This design was run with a modified .lib file in place of the original IHP SG13G2 PDK's. Gate delays, capacitances and power were changed (see the excerpt below), so these are not the results of the original IHP SG13G2. The PDK's .lef, .gds and wire RC files are unchanged.

$ cat src/rtl/count_to_ones.sv
// count_to_ones: on a start request, emits cnt single-cycle pulses spaced by
// GAP idle cycles, builds an LSB-first thermometer code of the emitted ones,
// and finishes with a one-cycle done strobe. Every output comes straight from
// a flop, so start and cnt never reach an output combinationally.
module count_to_ones #(
    parameter int GAP = 1
) (
    input  logic       clk,
    input  logic       rst,
    input  logic       start,
    input  logic [2:0] cnt,
    output logic       busy,
    output logic       pulse,
    output logic [6:0] therm,
    output logic       done
);

    typedef enum logic [1:0] {
        IDLE  = 2'd0,
        EMIT  = 2'd1,
        SPACE = 2'd2,
        FIN   = 2'd3
    } state_t;

    // SPACE counts down from GAP-1 to 0, so it lasts exactly GAP cycles.
    localparam logic [3:0] GAP_LOAD = (GAP > 0) ? 4'(GAP - 1) : 4'd0;

    state_t     state_q, state_d;
    logic [2:0] remaining_q, remaining_d;
    logic [3:0] gap_q, gap_d;
    logic [6:0] therm_q, therm_d;
    logic       busy_q, busy_d;
    logic       pulse_q, pulse_d;
    logic       done_q, done_d;

    // Next-state and datapath decode; outputs are pre-decoded from the next state.
    always_comb begin
        state_d     = state_q;
        remaining_d = remaining_q;
        gap_d       = gap_q;
        therm_d     = therm_q;
        case (state_q)
            IDLE: begin
                if (start) begin
                    remaining_d = cnt;
                    therm_d     = 7'd0;
                    gap_d       = 4'd0;
                    state_d     = (cnt != 3'd0) ? EMIT : FIN;
                end else begin
                    state_d = IDLE;
                end
            end
            EMIT: begin
                therm_d = {therm_q[5:0], 1'b1};
                if (remaining_q <= 3'd1) begin
                    // Last one emitted; saturate so remaining never wraps.
                    remaining_d = 3'd0;
                    state_d     = FIN;
                end else begin
                    remaining_d = remaining_q - 3'd1;
                    if (GAP == 0) begin
                        state_d = EMIT;
                    end else begin
                        gap_d   = GAP_LOAD;
                        state_d = SPACE;
                    end
                end
            end
            SPACE: begin
                if (gap_q == 4'd0) begin
                    state_d = EMIT;
                end else begin
                    gap_d   = gap_q - 4'd1;
                    state_d = SPACE;
                end
            end
            FIN: begin
                state_d = IDLE;
            end
            default: begin
                state_d = IDLE;
            end
        endcase
        busy_d  = (state_d != IDLE);
        pulse_d = (state_d == EMIT);
        done_d  = (state_d == FIN);
    end

    // State, counters and registered outputs; reset clears everything at once.
    always_ff @(posedge clk or posedge rst) begin
        if (rst) begin
            state_q     <= IDLE;
            remaining_q <= 3'd0;
            gap_q       <= 4'd0;
            therm_q     <= 7'd0;
            busy_q      <= 1'b0;
            pulse_q     <= 1'b0;
            done_q      <= 1'b0;
        end else begin
            state_q     <= state_d;
            remaining_q <= remaining_d;
            gap_q       <= gap_d;
            therm_q     <= therm_d;
            busy_q      <= busy_d;
            pulse_q     <= pulse_d;
            done_q      <= done_d;
        end
    end

    assign busy  = busy_q;
    assign pulse = pulse_q;
    assign therm = therm_q;
    assign done  = done_q;

endmodule

$ cat config.mk
export PLATFORM = ihp-sg13g2
export DESIGN_NAME = count_to_ones
export DESIGN_NICKNAME = d
export VERILOG_FILES = /design/src/rtl/count_to_ones.sv
export SDC_FILE = /design/constraint.sdc
export NUM_CORES = 1
export LEC_CHECK = 0
export BUFFER_PORTS_ARGS = -buffer_cell sg13g2_buf_2
export CAP_MARGIN = 20
export CORE_AREA = 18 18 81 84
export CTS_BUF_LIST = sg13g2_buf_2 sg13g2_buf_4 sg13g2_buf_8
export DETAILED_ROUTE_END_ITERATION = 6
export DIE_AREA = 0 0 99 102
export LIB_FILES = /design/modified/sg13g2_stdcell_typ_1p20V_25C.lib
export PLACE_DENSITY_LB_ADDON = 0.3
export SLEW_MARGIN = 20
export SYNTH_ARGS = -nofsm -noshare
export SYNTH_HDL_FRONTEND = slang
export SYNTH_SLANG_ARGS = --single-unit
$ cat constraint.sdc
create_clock -name clk -period 1 [get_ports clk]
set_input_delay 0.1 -clock clk [delete_from_list [all_inputs] [get_ports clk]]
set_output_delay 0.1 -clock clk [all_outputs]
set_load 0.03 [all_outputs]
$ cat ihp-sg13g2_excerpts/config.mk
# Some lines of ihp-sg13g2/config.mk
# A value set with ?= is a default, which the design's own settings replace.
export DONT_USE_CELLS += \
sg13g2_lgcp_1 \
sg13g2_sighold \
sg13g2_slgcp_1 \
sg13g2_dfrbp_2
export IO_PLACER_V ?= Metal2
export IO_PLACER_H ?= Metal3
export MIN_ROUTING_LAYER    ?= Metal2
export MAX_ROUTING_LAYER    ?= Metal5
$ cat ihp-sg13g2_excerpts/tech.lef
# Some lines of ihp-sg13g2/lef/sg13g2_tech.lef
LAYER Metal1
  TYPE ROUTING ;
  DIRECTION HORIZONTAL ;
  PITCH 0.42 ;
  WIDTH 0.16 ;
END Metal1
LAYER Metal2
  TYPE ROUTING ;
  DIRECTION VERTICAL ;
  PITCH 0.48 ;
  WIDTH 0.20 ;
END Metal2
LAYER Metal3
  TYPE ROUTING ;
  DIRECTION HORIZONTAL ;
  PITCH 0.42 ;
  WIDTH 0.20 ;
END Metal3
LAYER Metal4
  TYPE ROUTING ;
  DIRECTION VERTICAL ;
  PITCH 0.48 ;
  WIDTH 0.20 ;
END Metal4
LAYER Metal5
  TYPE ROUTING ;
  DIRECTION HORIZONTAL ;
  PITCH 0.42 ;
  WIDTH 0.20 ;
END Metal5
# Some lines of ihp-sg13g2/lef/sg13g2_stdcell.lef
SITE CoreSite
  CLASS CORE ;
  SIZE 0.48 BY 3.78 ;
END CoreSite
$ cat ihp-sg13g2_excerpts/setRC.tcl
# Some lines of ihp-sg13g2/setRC.tcl
# kohm/um and pF/um, for estimates until the routed wires are extracted.
set_layer_rc -layer Metal2 -resistance 2.53519E-03 -capacitance 1.69121E-04
set_layer_rc -layer Metal3 -resistance 1.54329E-03 -capacitance 1.82832E-04
set_layer_rc -layer Metal4 -resistance 6.31424E-04 -capacitance 1.66454E-04
set_layer_rc -layer Metal5 -resistance 6.84051E-04 -capacitance 8.57431E-05
set_wire_rc -signal -resistance 2.07259E-03 -capacitance 1.73072E-04
set_wire_rc -clock -resistance 2.48603E-03 -capacitance 1.44812E-04
$ cat ihp-sg13g2_excerpts/modified/cells.lib
/* modified .lib (not the original values) */
/* An excerpt, not the whole library; the values are the modified ones that the flow read. Cells:
   for some kinds of gate, the type with the most instances after synthesis of run 1. It also covers
   part of the worst setup path after synthesis of run 1. Some of that path's arcs have their delay
   table, with only the index points near the path's slews and loads. Where several tables fit an
   arc's edges, the slowest sets its delay; tables that set no delay on this path are left out. The
   other tables are samples, cut to their first index points. Everything else is left out. */
/* /design/modified/sg13g2_stdcell_typ_1p20V_25C.lib (modified) */
library (sg13g2_stdcell_typ_1p20V_25C) {
  delay_model : table_lookup;
  capacitive_load_unit (1,pf);
  leakage_power_unit : "1pW";
  time_unit : "1ns";
  voltage_unit : "1V";
  nom_voltage : 1.2;
  power_lut_template (POWER_7x7ds1) {
    variable_1 : input_transition_time;
    variable_2 : total_output_net_capacitance;
  }
  lu_table_template (TIMING_DELAY_7x7ds1) {
    variable_1 : input_net_transition;
    variable_2 : total_output_net_capacitance;
  }
  power_lut_template (passive_POWER_7x1ds1) {
    variable_1 : input_transition_time;
  }
  cell (sg13g2_a21oi_1) {
    area : 9.072;
    pin (Y) {
      direction : "output";
      function : "!((A1*A2)+B1)";
      timing () {
        related_pin : "B1";
        timing_sense : negative_unate;
        timing_type : combinational;
        when : "(A1 * !A2)";
        cell_fall (TIMING_DELAY_7x7ds1) {
          index_1 ("0.0966, 0.174, 0.3294");
          index_2 ("0.001, 0.0234");
          values ( \
            "0.0405246, 0.110881", \
            "0.051191, 0.142617", \
            "0.0649185, 0.190216" \
          );
        }
      }
    }
    pin (A1) {
      direction : "input";
      capacitance : 0.00304406;
    }
    pin (A2) {
      direction : "input";
      capacitance : 0.00307998;
    }
    pin (B1) {
      direction : "input";
      capacitance : 0.00290707;
    }
  }
  cell (sg13g2_a22oi_1) {
    area : 10.8486;
    cell_leakage_power : 309.669;
    pin (Y) {
      direction : "output";
      function : "!((A1*A2)+(B1*B2))";
      internal_power () {
        related_pin : "B2";
        rise_power (POWER_7x7ds1) {
          index_1 ("0.0186, 0.0966");
          index_2 ("0.001, 0.0234, 0.039");
          values ( \
            "0.00228175, 0.00249721, 0.00248681", \
            "0.00204825, 0.00229782, 0.0023511" \
          );
        }
      }
    }
    pin (A1) {
      direction : "input";
      capacitance : 0.00313465;
    }
    pin (A2) {
      direction : "input";
      capacitance : 0.00312665;
    }
    pin (B1) {
      direction : "input";
      capacitance : 0.00306825;
    }
    pin (B2) {
      direction : "input";
      capacitance : 0.00304554;
    }
  }
  cell (sg13g2_and3_1) {
    area : 12.7008;
    cell_leakage_power : 206.793;
    pin (X) {
      direction : "output";
      function : "(A*B*C)";
      timing () {
        related_pin : "A";
        timing_sense : positive_unate;
        timing_type : combinational;
        cell_rise (TIMING_DELAY_7x7ds1) {
          index_1 ("0.0186, 0.0966, 0.174");
          index_2 ("0.001, 0.0234");
          values ( \
            "0.0988904, 0.182059", \
            "0.13387, 0.2176", \
            "0.159334, 0.244752" \
          );
        }
      }
    }
    pin (A) {
      direction : "input";
      capacitance : 0.00223143;
    }
    pin (B) {
      direction : "input";
      capacitance : 0.00221268;
    }
    pin (C) {
      direction : "input";
      capacitance : 0.00221978;
    }
  }
  cell (sg13g2_buf_2) {
    area : 9.072;
    cell_leakage_power : 268.687;
    pin (X) {
      direction : "output";
      function : "A";
      timing () {
        related_pin : "A";
        timing_sense : positive_unate;
        timing_type : combinational;
        cell_rise (TIMING_DELAY_7x7ds1) {
          index_1 ("0.0186, 0.0966, 0.174");
          index_2 ("0.001, 0.0468");
          values ( \
            "0.0414905, 0.0933895", \
            "0.0691962, 0.121895", \
            "0.0871224, 0.140917" \
          );
        }
      }
    }
    pin (A) {
      direction : "input";
      capacitance : 0.0021216;
    }
  }
  cell (sg13g2_dfrbpq_1) {
    area : 48.9888;
    cell_leakage_power : 781.089;
    pin (Q) {
      direction : "output";
      function : "IQ";
      timing () {
        related_pin : "CLK";
        timing_sense : non_unate;
        timing_type : rising_edge;
        cell_fall (TIMING_DELAY_7x7ds1) {
          index_1 ("0.0186, 0.0966, 0.174");
          index_2 ("0.001, 0.0234");
          values ( \
            "0.151199, 0.204936", \
            "0.188056, 0.241916", \
            "0.212833, 0.266665" \
          );
        }
      }
    }
    pin (CLK) {
      direction : "input";
      capacitance : 0.00268659;
      internal_power () {
        rise_power (passive_POWER_7x1ds1) {
          index_1 ("0.0186, 0.0966");
          values ( \
            "0.00950025, 0.00916803" \
          );
        }
      }
    }
    pin (D) {
      direction : "input";
      capacitance : 0.00137703;
    }
    pin (RESET_B) {
      direction : "input";
      capacitance : 0.00493406;
    }
    ff (IQ,IQN) {
      clear : "RESET_B'";
      clocked_on : "CLK";
      next_state : "D";
    }
  }
  cell (sg13g2_inv_1) {
    area : 5.4432;
    cell_leakage_power : 117.816;
    pin (Y) {
      direction : "output";
      function : "!(A)";
      timing () {
        related_pin : "A";
        timing_sense : negative_unate;
        timing_type : combinational;
        cell_rise (TIMING_DELAY_7x7ds1) {
          index_1 ("0.0186, 0.0966, 0.174");
          index_2 ("0.001, 0.0234");
          values ( \
            "0.0191252, 0.0789541", \
            "0.0370451, 0.118462", \
            "0.0459971, 0.149758" \
          );
        }
      }
      internal_power () {
        related_pin : "A";
        rise_power (POWER_7x7ds1) {
          index_1 ("0.0186, 0.0966, 0.174");
          index_2 ("0.001, 0.0234");
          values ( \
            "0.000895838, 0.00115199", \
            "0.000895573, 0.0010094", \
            "0.00100383, 0.000976538" \
          );
        }
      }
    }
    pin (A) {
      direction : "input";
      capacitance : 0.00266673;
    }
  }
  cell (sg13g2_mux2_1) {
    area : 18.144;
    cell_leakage_power : 416.313;
    pin (X) {
      direction : "output";
      function : "(!S*A0)+(S*A1)";
      timing () {
        related_pin : "A0";
        timing_sense : positive_unate;
        timing_type : combinational;
        cell_rise (TIMING_DELAY_7x7ds1) {
          index_1 ("0.0186, 0.0966, 0.174");
          index_2 ("0.001, 0.0234");
          values ( \
            "0.0598771, 0.1134", \
            "0.0867929, 0.140568", \
            "0.105109, 0.159561" \
          );
        }
      }
    }
    pin (A0) {
      direction : "input";
      capacitance : 0.00261372;
    }
    pin (A1) {
      direction : "input";
      capacitance : 0.00271153;
    }
    pin (S) {
      direction : "input";
      capacitance : 0.00474729;
    }
  }
  cell (sg13g2_nand2_1) {
    area : 7.2576;
    cell_leakage_power : 106.432;
    pin (Y) {
      direction : "output";
      function : "!(A*B)";
      timing () {
        related_pin : "A";
        timing_sense : negative_unate;
        timing_type : combinational;
        cell_rise (TIMING_DELAY_7x7ds1) {
          index_1 ("0.0186, 0.0966, 0.174");
          index_2 ("0.001, 0.0234, 0.039");
          values ( \
            "0.0145395, 0.0555906, 0.0832614", \
            "0.0279716, 0.0828883, 0.111546", \
            "0.0346748, 0.104517, 0.136598" \
          );
        }
      }
    }
    pin (A) {
      direction : "input";
      capacitance : 0.00282821;
    }
    pin (B) {
      direction : "input";
      capacitance : 0.00291856;
    }
  }
  cell (sg13g2_nor2b_1) {
    area : 9.072;
    cell_leakage_power : 160.217;
    pin (Y) {
      direction : "output";
      function : "!(A+!B_N)";
    }
    pin (A) {
      direction : "input";
      capacitance : 0.003362;
    }
    pin (B_N) {
      direction : "input";
      capacitance : 0.00260582;
    }
  }
  cell (sg13g2_nor2b_2) {
    area : 12.7008;
    pin (Y) {
      direction : "output";
      function : "!(A+!B_N)";
      timing () {
        related_pin : "B_N";
        timing_sense : positive_unate;
        timing_type : combinational;
        cell_fall (TIMING_DELAY_7x7ds1) {
          index_1 ("0.0186, 0.0966");
          index_2 ("0.001, 0.0468");
          values ( \
            "0.0574407, 0.106417", \
            "0.0876088, 0.137446" \
          );
        }
      }
    }
    pin (A) {
      direction : "input";
      capacitance : 0.0065224;
    }
    pin (B_N) {
      direction : "input";
      capacitance : 0.00308254;
    }
  }
  cell (sg13g2_o21ai_1) {
    area : 9.072;
    cell_leakage_power : 146.902;
    pin (Y) {
      direction : "output";
      function : "!((A1+A2)*B1)";
      timing () {
        related_pin : "A2";
        timing_sense : negative_unate;
        timing_type : combinational;
        cell_rise (TIMING_DELAY_7x7ds1) {
          index_1 ("0.0186, 0.0966");
          index_2 ("0.001, 0.0234");
          values ( \
            "0.0526354, 0.194728", \
            "0.0791077, 0.226793" \
          );
        }
      }
    }
    pin (A1) {
      direction : "input";
      capacitance : 0.00343898;
    }
    pin (A2) {
      direction : "input";
      capacitance : 0.00340741;
    }
    pin (B1) {
      direction : "input";
      capacitance : 0.00327382;
    }
  }
  cell (sg13g2_or2_1) {
    area : 9.072;
    cell_leakage_power : 224.045;
    pin (X) {
      direction : "output";
      function : "(A+B)";
      timing () {
        related_pin : "A";
        timing_sense : positive_unate;
        timing_type : combinational;
        cell_rise (TIMING_DELAY_7x7ds1) {
          index_1 ("0.0186, 0.0966, 0.174");
          index_2 ("0.001, 0.0234, 0.039");
          values ( \
            "0.0417114, 0.0905323, 0.122673", \
            "0.0692125, 0.118421, 0.1506", \
            "0.0869478, 0.136799, 0.168949" \
          );
        }
      }
    }
    pin (A) {
      direction : "input";
      capacitance : 0.00209844;
    }
    pin (B) {
      direction : "input";
      capacitance : 0.00195255;
    }
  }
}
# results with the modified .lib
Use of the excerpt's cells after synthesis of run 1
{"cell": "dfrbpq_1", "n": 19, "area_um2": 930.8}
{"cell": "inv_1", "n": 15, "area_um2": 81.6}
{"cell": "a22oi_1", "n": 10, "area_um2": 108.5}
{"cell": "o21ai_1", "n": 9, "area_um2": 81.6}
{"cell": "a21oi_1", "n": 5, "area_um2": 45.4}
{"cell": "nor2b_1", "n": 4, "area_um2": 36.3}
{"cell": "nand2_1", "n": 4, "area_um2": 29.0}
{"cell": "or2_1", "n": 2, "area_um2": 18.1}
{"cell": "mux2_1", "n": 1, "area_um2": 18.1}
{"cell": "and3_1", "n": 1, "area_um2": 12.7}
{"cell": "nor2b_2", "n": 1, "area_um2": 12.7}
{"cell": "buf_2", "n": 1, "area_um2": 9.1}
{"cell": "types not in the excerpt (8)", "n": 17, "area_um2": 166.9}
{"cell": "all cells", "n": 89, "area_um2": 1550.9}

Slew, load and delay along the worst setup path after synthesis of run 1
OpenSTA, ideal clock, no wires.
{"block": "synth_path_start", "path_kind": "reg-to-reg", "launch_clock_arrival_ns": 0.0000}
{"cell": "dfrbpq_1", "pins": "CLK -> Q", "edges": "rise -> fall", "input_slew_ns": 0.0000, "fanout": 6, "load_cap_pF": 0.0164, "cell_delay_ns": 0.1794, "out_arrival_ns": 0.1794}
{"cell": "nor2b_2", "pins": "B_N -> Y", "edges": "fall -> fall", "input_slew_ns": 0.0576, "fanout": 8, "load_cap_pF": 0.0242, "cell_delay_ns": 0.0976, "out_arrival_ns": 0.2770}
{"cell": "a221oi_1", "pins": "B2 -> Y", "edges": "fall -> rise", "input_slew_ns": 0.0454, "fanout": 4, "load_cap_pF": 0.0122, "cell_delay_ns": 0.1997, "out_arrival_ns": 0.4768}
{"cell": "a21oi_1", "pins": "B1 -> Y", "edges": "rise -> fall", "input_slew_ns": 0.2020, "fanout": 1, "load_cap_pF": 0.0032, "cell_delay_ns": 0.0633, "out_arrival_ns": 0.5401}
{"cell": "o21ai_1", "pins": "A2 -> Y", "edges": "fall -> rise", "input_slew_ns": 0.0572, "fanout": 1, "load_cap_pF": 0.0014, "cell_delay_ns": 0.0681, "out_arrival_ns": 0.6082}
{"block": "synth_path_end", "arrival_time_ns": 0.6082, "required_time_ns": 0.8768, "setup_slack_ns": 0.2686}

# results with the modified .lib
==> run summary, run 1 <==
Cts repair resizes - 0
Htree depth - 2
Routed WL - 2.346 mm
Worst slew pin tran - 0.2572 ns
Pins Over Slew Limit - 0
FMAX - 1225 MHz
DRC errors left - 0
Peak supply drop - 5389 uV
Area Overhead vs Synth - 13.33%
CTS Hold Bufs - 0
Overflow after GRT - 0
CTS tree - done
Final setup viols - 0
Final Cycle Share - 81.61%
GRT Util Overall - 3.515%
Startpoint types - flop
Sequential cell area fraction in the yosys report - 60.01%
Num CTS Buffers - 5
RSZ-0062 raised after global routing - false
Die W - 99 um
First-pass GRT wire length - 3.794 mm
Mapped Cells - 89
#FFs+latches synth - 19
FF/Latch Area - 930.8 um2
CP Class - flop to flop
N_taps - 0
Via count - 659
PortBufs - 15
Area occupied by multi-input gates - 522.5 um2
Vias/cell - 5.832
Die Y - 102 um
Syn Nets - 95
Hold/Removal Path Class - primary input to flop
N_diodes - 0
Vias in the first global route - 646
Std-Cell Rows - 17
Syn Std Cell Area - 0.001551 mm2
Initial DRC Count - 23
Setup TNS - 0 ns
Die Area - 0.01010 mm2
Number of setup buffers added after CTS - 0
Max_slew headroom - 89.74%
Max FO, Critical Path - 7
Most frequent cells in the layout - 20 x buf_2, 19 x dfrbpq_1, 16 x inv_1
Primary FF master, synth - dfrbpq_1
Clock net sink count - 19
Max-fanout violation count - 0
Post-Syn Area per Cell - 17.43 um2
# nets final - 120
Placer's final routability congestion estimate - 0.4566
Number of fill cells - 259
Post-route total power - 2.203 mW
Distinct cell type count after synthesis - 20
IO Pins - 16
Commonest non-fill, non-tap cell in the layout - buf_2
Share of cells above drive strength 1 - 18.58%
Critical path required time - 1.02 ns
PwrDens - 1253 mW/mm2
Worst setup EP type - flop
Largest net degree at the start of global routing - 9
Initial antenna violation count - 0
CTS max path bufs - 2
Worst EP arrival - 0.83 ns
Leakage - 215.1 nW
Setup clock skew after layout - 0.004559 ns
Synth Warn # - 1
Max_cap viols - 0
Routed wire per std cell - 20.76 um
Min Tclk post-route - 0.8161 ns
Detailed placement HPWL - 1.828 mm
Final Hold Viols - 0
Initial core utilization - 38.69%
Clk slew on worst S/H paths - 0.04 ns
Root buffer cell - buf_2
Status - completed
Core ar. - 0.004010 mm2
Routed Antenna Nets - 0
Worst skew pair latency - 0.13 ns
DR pass1 iterations - 4
-- worst max-delay path, stage by stage (launching register included) --
cell,delay [ns]
dfrbpq_1,0.22
or2_1,0.10
a221oi_1,0.23
a22oi_1,0.12
inv_1,0.04
-- synthesized netlist by cell type, drive strengths merged, types with 2 or more instances --
cell / count / share of area [%]
a221oi: 2 / 1.9
or2: 2 / 1.2
nor2: 2 / 0.94
nand3: 2 / 1.2
nor2b: 5 / 3.2
nand2b: 3 / 1.8
buf: 2 / 1.1
nand2: 4 / 1.9
nor4: 2 / 1.4
a21oi: 5 / 2.9
dfrbpq: 19 / 60
o21ai: 9 / 5.3
inv: 15 / 5.3
nor3: 4 / 2.3
a22oi: 10 / 7.0
-- sequential cells by signal, summed over array words and instances, names as in the netlist --
signal	count
therm	7
pulse	1
done	1
remaining_q	3
gap_q	4
state_q	2
busy	1
-- worst paths after layout --
check	cells after the start	slack (ns)	to	from
min in group asynchronous	2	0.21	gap_q[3]	rst
worst max-delay path	4	0.18	gap_q[2]	remaining_q[1]
worst min register to register	1	0.27	gap_q[3]	gap_q[3]
max in group asynchronous	3	0.57	remaining_q[1]	rst
worst min-delay path	3	0.15	busy	start
worst max register to register	4	0.18	gap_q[2]	remaining_q[1]
-- layer usage --
metal | track usage, % | share of wire [%] | wire [um]
Metal5 | 0 | 0 | 0
Metal4 | 0 | 0.55 | 13
Metal2 | 8.745 | 58 | 1349
Metal3 | 5.611 | 42 | 984
-- cells by family after synthesis --
group           after synthesis  synth area share [%]
simple gates                 25                 14.62
buf+inv                      17                 6.317
flops                        19                 60.01
compound gates               27                 17.87
mux                           1                 1.170
-- final cells by class --
| cell class | count | area share, % |
|---|---|---|
| Clock buffer | 5 | 2.580 |
| Clock inverter | 1 | 0.3096 |
| Inverter | 15 | 4.644 |
| Multi-Input combinational cell | 53 | 29.72 |
| Sequential cell | 19 | 52.94 |
| Timing Repair Buffer | 20 | 9.804 |
-- per-stage QoR --
| step | instances | worst slack, ns | area (um2) | hold WS, ns | utilization (%) |
|---|---|---|---|---|---|
| 2_1_floorplan | 89 | 0.2686 | 1551 | 0.2039 | - |
| 3_3_place_gp | 107 | 0.1980 | 1707 | 0.2631 | 42.58 |
| 3_5_place_dp | 107 | 0.1792 | 1707 | 0.2669 | 42.58 |
| 4_1_cts | 113 | 0.1722 | 1758 | 0.1478 | 43.85 |
| 5_1_grt | 113 | 0.06885 | 1758 | 0.1526 | 43.85 |
| 6_report | 113 | 0.1839 | 1758 | 0.1544 | 43.85 |
-- where the power goes --
part | internal [mW] | switching [mW] | total (mW)
logic | 0.210 | 0.458 | 0.668
clock network | 0.0903 | 0.143 | 0.233
registers | 1.18 | 0.117 | 1.30
No activity file was read; power rests on OpenSTA's default activity.
==> run 2: changes to the inputs <==
==> constraint.sdc (replaced) <==
create_clock -name clk -period 0.8 [get_ports clk]
set_input_delay 0.08 -clock clk [delete_from_list [all_inputs] [get_ports clk]]
set_output_delay 0.08 -clock clk [all_outputs]
set_load 0.03 [all_outputs]
# results with the modified .lib
==> run 2 against run 1 <==
  * Non-clock buffer count increased by 10
  * Register-to-register slack got worse by 0.15 ns
  * Critical path depth up 2
  * Combinational power up 45%
  * Hold slack got worse by 0.024 ns
  * Routed wire length grew 13%
  * Sequential cell count stayed put
  * Sequential power is 25% higher
  * First-iteration DRC count grew to 2.6 times the previous value
  * Setup slack lost 0.15 ns
  * Core utilization rose by 2.5 points
  * Fmax is 6.8% higher
==> run summary, run 2 (synthesized netlist as in run 1, its figures left out) <==
Status - completed
# nets final - 130 (+8.3%)
CP Class - flop to flop
Post-route total power - 2.880 mW (+31%)
Startpoint types - flop
Clock net sink count - 19 (unchanged)
Non-filler instance count after layout - 123 (+8.8%)
Pins Over Slew Limit - 0 (unchanged)
Final Cycle Share - 95.48% (+14 points)
Max_cap viols - 0 (unchanged)
Max_slew headroom - 93.58% (+3.8 points)
Clk slew on worst S/H paths - 0.04 ns (about the same)
Peak supply drop - 6436 uV (+19%)
Vias in the first global route - 755 (+17%)
Overflow after GRT - 0 (unchanged)
Num CTS Buffers - 5 (unchanged)
Die Area - 0.01010 mm2 (unchanged)
Hold/Removal Path Class - primary input to flop
Die W - 99 um (unchanged)
Critical path required time - 0.82 ns (-0.20 ns)
Initial DRC Count - 60 (+160%)
Final setup viols - 0 (unchanged)
Largest net degree at the start of global routing - 9 (unchanged)
RSZ-0062 raised after global routing - false
Area Overhead vs Synth - 19.77%
Worst skew pair latency - 0.13 ns (about the same)
Vias/cell - 5.837 (about the same)
Share of cells above drive strength 1 - 22.76% (+4.2 points)
Final Hold Viols - 0 (unchanged)
Worst EP arrival - 0.78 ns (-0.05 ns)
GRT Util Overall - 4.182% (+0.67 points)
Root buffer cell - buf_2
PwrDens - 1550 mW/mm2 (+24%)
FF/Latch Area - 932.6 um2 (+0.19%)
Initial core utilization - 38.69% (unchanged)
Routed wire per std cell - 21.56 um (+3.9%)
Commonest non-fill, non-tap cell in the layout - buf_2
N_taps - 0 (unchanged)
CTS max path bufs - 2 (unchanged)
DRC errors left - 0 (unchanged)
Worst slew pin tran - 0.1611 ns (-0.09610 ns)
Setup clock skew after layout - 0.003514 ns (-0.001045 ns)
Place WS - 0.04935 ns (-0.1298 ns)
Htree depth - 2 (unchanged)
Placer's final routability congestion estimate - 0.4575 (+0.20%)
DR pass1 iterations - 4 (unchanged)
CTS Hold Bufs - 0 (unchanged)
Leakage - 208.9 nW (-2.9%)
Area occupied by multi-input gates - 540.7 um2 (+3.5%)
Setup TNS - 0 ns (unchanged)
Routed WL - 2.652 mm (+13%)
Worst setup EP type - flop
CTS tree - done
Core ar. - 0.004010 mm2 (unchanged)
IO Pins - 16 (unchanged)
Max FFs per register - 7 (unchanged)
Max-fanout violation count - 0 (unchanged)
Die Y - 102 um (unchanged)
Max FO, Critical Path - 8 (+1)
Detailed placement HPWL - 2.025 mm (+11%)
N_diodes - 0 (unchanged)
FMAX - 1309 MHz (+6.8%)
Routed Antenna Nets - 0 (unchanged)
Min Tclk post-route - 0.7638 ns (-0.05231 ns)
Most frequent cells in the layout - 24 x buf_2, 18 x dfrbpq_1, 16 x inv_1
Number of fill cells - 250 (-3.5%)
Number of setup buffers added after CTS - 0 (unchanged)
Placed cell count - 117 (+9.3%)
Initial antenna violation count - 0 (unchanged)
Std-Cell Rows - 17 (unchanged)
First-pass GRT wire length - 4.420 mm (+16%)
PortBufs - 15 (unchanged)
Worst setup margin - 0.03616 ns (-0.1477 ns)
Via count - 718 (+9.0%)
[run 2: timing repair]
item                                    4_1_cts  5_1_grt
endpoints found under the hold margin         0        0
resized for setup                             0        3
endpoints found under the setup margin        0        3
[run 2: power breakdown]
| part | switching [mW] | internal, mW |
|---|---|---|
| registers | 0.133 | 1.48 |
| logic | 0.641 | 0.328 |
| clock network | 0.181 | 0.113 |
[run 2: final cells by class]
class                   instances  area share [%]
flip-flops and latches         19           50.20
multi-input cells              53           29.10
repair buffers                 30           13.57
inverters                      15           4.395
clock buffers                   5           2.441
clock inverters                 1          0.2930
[run 2: layer usage]
| layer | global-route usage [%] | wire length (um) | part of all wire [%] |
|---|---|---|---|
| Metal4 | 0 | 17 | 0.64 |
| Metal2 | 10.72 | 1512 | 57 |
| Metal5 | 0 | 0 | 0 |
| Metal3 | 6.429 | 1123 | 42 |
[run 2: path summary, 6_finish.rpt]
path | slack, ns | endpoint | cells past startpoint | from
max | 0.04 | pulse | 6 | state_q[0]
min | 0.13 | busy | 3 | start
max reg2reg | 0.04 | pulse | 6 | state_q[0]
min reg2reg | 0.27 | gap_q[3] | 1 | gap_q[3]
max in group asynchronous | 0.41 | done | 3 | rst
min in group asynchronous | 0.25 | gap_q[1] | 2 | rst
[run 2: worst max-delay path: stages (launching register included)]
cell,delay (ns)
dfrbpq_1,0.20
buf_2,0.09
buf_2,0.07
nor4_2,0.14
nand2_1,0.08
inv_1,0.04
nor3_1,0.03
[run 2: metrics by stage]
step	hold slack (ns)	util (%)	cell area (um2)
floorplan	0.1839	-	1551
global placement	0.2558	44.57	1787
detailed placement	0.2556	44.57	1787
CTS	0.1228	45.84	1838
global route	0.1275	46.33	1858
finish	0.1302	46.33	1858
==> run 3: changes to the inputs <==
--- a/config.mk
+++ b/config.mk
@@ -7,10 +7,10 @@
 export LEC_CHECK = 0
 export BUFFER_PORTS_ARGS = -buffer_cell sg13g2_buf_2
 export CAP_MARGIN = 20
-export CORE_AREA = 18 18 81 84
+export CORE_MARGIN = 18
+export CORE_UTILIZATION = 40
 export CTS_BUF_LIST = sg13g2_buf_2 sg13g2_buf_4 sg13g2_buf_8
 export DETAILED_ROUTE_END_ITERATION = 6
-export DIE_AREA = 0 0 99 102
 export LIB_FILES = /design/modified/sg13g2_stdcell_typ_1p20V_25C.lib
 export PLACE_DENSITY_LB_ADDON = 0.3
 export SLEW_MARGIN = 20
# results with the modified .lib
==> run 3 against run 2 <==
  * Fmax up 5.0%
  * Hold slack worse by 0.0084 ns
  * Register-to-register slack better by 0.04 ns
  * Sequential power about the same
  * Clock power up 4%
  * Largest power group unchanged
  * Final cell count down 1.6%
  * Count of clock-buffer cells in the layout unchanged
  * Sequential share of layout area up 0.85 points
  * Core utilization up 2.4 points
  * Non-clock buffer count down 2
==> run summary, run 3 (synthesized netlist as in run 1, its figures left out) <==
Status - completed
Clk slew on worst S/H paths - 0.04 ns (about the same)
Via count - 717 (-0.14%)
Worst-path cell chain - or2_1 > nor3_1 > a21oi_2 > o21ai_1
Die Area - 0.009658 mm2 (-4.4%)
Detailed placement HPWL - 2.035 mm (+0.50%)
CTS tree - done
RSZ-0062 raised after global routing - false
Routed wire per std cell - 21.50 um (-0.30%)
WL Metal2 - 1.465 mm (-3.1%)
Die W - 98.28 um (-0.73%)
Metal3 WL - 999 um (-11%)
CP max stage cell - dfrbpq_1
Leakage - 187.7 nW (-10%)
PwrDens - 1563 mW/mm2 (+0.81%)
Peak supply drop - 8697 uV (+35%)
Overflow after GRT - 0 (unchanged)
Routed Antenna Nets - 0 (unchanged)
CTS Hold Bufs - 0 (unchanged)
Commonest non-fill, non-tap cell in the layout - buf_2
Critical path required time - 0.81 ns (about the same)
Largest stage delay on the critical path - 0.20 ns (about the same)
IO Pins - 16 (unchanged)
Final Hold Viols - 0 (unchanged)
Max_cap viols - 0 (unchanged)
CP Class - flop to flop
Hold_ws - 0.1218 ns (-0.008371 ns)
Htree depth - 2 (unchanged)
Final setup viols - 0 (unchanged)
CTS max path bufs - 2 (unchanged)
Initial core utilization - 41.42% (+2.7 points)
Root buffer cell - buf_2
Clock net sink count - 19 (unchanged)
Share of cells above drive strength 1 - 19.01% (-3.8 points)
Pins Over Slew Limit - 0 (unchanged)
GRT Util Overall - 4.407% (+0.22 points)
Final Cell Area - 0.001823 mm2 (-1.9%)
Post-route total power - 2.850 mW (-1.1%)
DRC errors left - 0 (unchanged)
Number of fill cells - 230 (-8.0%)
Routed WL - 2.601 mm (-1.9%)
Vias in the first global route - 739 (-2.1%)
Max FFs per register - 7 (unchanged)
Largest net degree at the start of global routing - 9 (unchanged)
Die Y - 98.28 um (-3.7%)
Placed inst area - 0.001767 mm2 (-1.1%)
PortBufs - 15 (unchanged)
Std-Cell Rows - 16 (-1)
Worst EP arrival - 0.73 ns (-0.05 ns)
Worst setup EP type - flop
# nets final - 128 (-1.5%)
FF/Latch Area - 930.8 um2 (-0.19%)
Final Cycle Share - 90.95% (-4.5 points)
Area occupied by multi-input gates - 528.0 um2 (-2.3%)
Most frequent cells in the layout - 21 x buf_2, 19 x dfrbpq_1, 16 x inv_1
Initial DRC Count - 105 (+75%)
Vias/cell - 5.926 (+1.5%)
Placer's final routability congestion estimate - 0.4508 (-1.5%)
First-pass GRT wire length - 4.420 mm (unchanged)
WL Metal4 - 137 um (+710%)
Core ar. - 0.003745 mm2 (-6.6%)
Num CTS Buffers - 5 (unchanged)
N_taps - 0 (unchanged)
Max-fanout violation count - 0 (unchanged)
Max FO, Critical Path - 5 (-3)
Initial antenna violation count - 0 (unchanged)
Setup TNS - 0 ns (unchanged)
Worst slew pin tran - 0.2041 ns (+0.04301 ns)
N_diodes - 0 (unchanged)
Area Overhead vs Synth - 17.54%
DR pass1 iterations - 4 (unchanged)
FMAX - 1374 MHz (+5.0%)
Max_slew headroom - 91.86% (-1.7 points)
Hold/Removal Path Class - primary input to flop
Final core occ - 48.69% (+2.4 points)
Startpoint types - flop
Min Tclk post-route - 0.7276 ns (-0.03626 ns)
Worst skew pair latency - 0.13 ns (about the same)
Setup clock skew after layout - 0.003371 ns (-0.0001431 ns)
run 3: report_power, final:
part           switching, mW  internal, mW  total [mW]
combinational          0.639         0.307       0.946
sequential             0.117          1.48        1.60
clock                  0.193         0.113       0.307
run 3: final cells by class:
| type | instances | share of cell area [%] |
|---|---|---|
| multi-input cells | 53 | 28.96 |
| flip-flops and latches | 19 | 51.04 |
| clock inverters | 1 | 0.2985 |
| clock buffers | 5 | 2.488 |
| repair buffers | 28 | 12.74 |
| inverters | 15 | 4.478 |
run 3: worst paths after layout:
path | start | endpoint | slack, ns | cells after the start
max in group asynchronous | rst | busy | 0.39 | 3
min in group asynchronous | rst | state_q[1] | 0.28 | 2
worst max-delay path | gap_q[2] | state_q[0] | 0.07 | 4
worst min register to register | gap_q[3] | gap_q[3] | 0.27 | 1
worst max register to register | gap_q[2] | state_q[0] | 0.07 | 4
worst min-delay path | start | busy | 0.12 | 3
run 3: critical path: cells and delay by family, from the launching register on:
| family | cells | cell delay [ns] |
|---|---|---|
| and+or+nand+nor | 2 | 0.22 |
| AOI/OAI and AO/OA | 2 | 0.18 |
| DFF | 1 | 0.20 |
run 3: routing by layer:
| layer | global-route usage (%) | up-vias | part of all wire (%) |
|---|---|---|---|
| Metal5 | 0 | - | 0 |
| Metal4 | 0.4167 | 0 | 5.3 |
| Metal3 | 6.306 | 20 | 38 |
| Metal2 | 11.67 | 309 | 56 |
| Metal1 | - | 388 | - |
run 3: per-stage QoR:
| step | instances | setup slack, ns |
|---|---|---|
| after floorplan | 89 | 0.06859 |
| after global routing | 121 | 0.0009752 |
| after detailed placement | 115 | 0.09467 |
| after CTS | 121 | 0.06777 |
| after global placement | 115 | 0.1035 |
| final | 121 | 0.07242 |
run 3: repair_timing:
item / in CTS / in global routing
endpoints found under the setup margin: 0 / 1
setup buffers: 0 / 0
gates resized for setup: 0 / 1
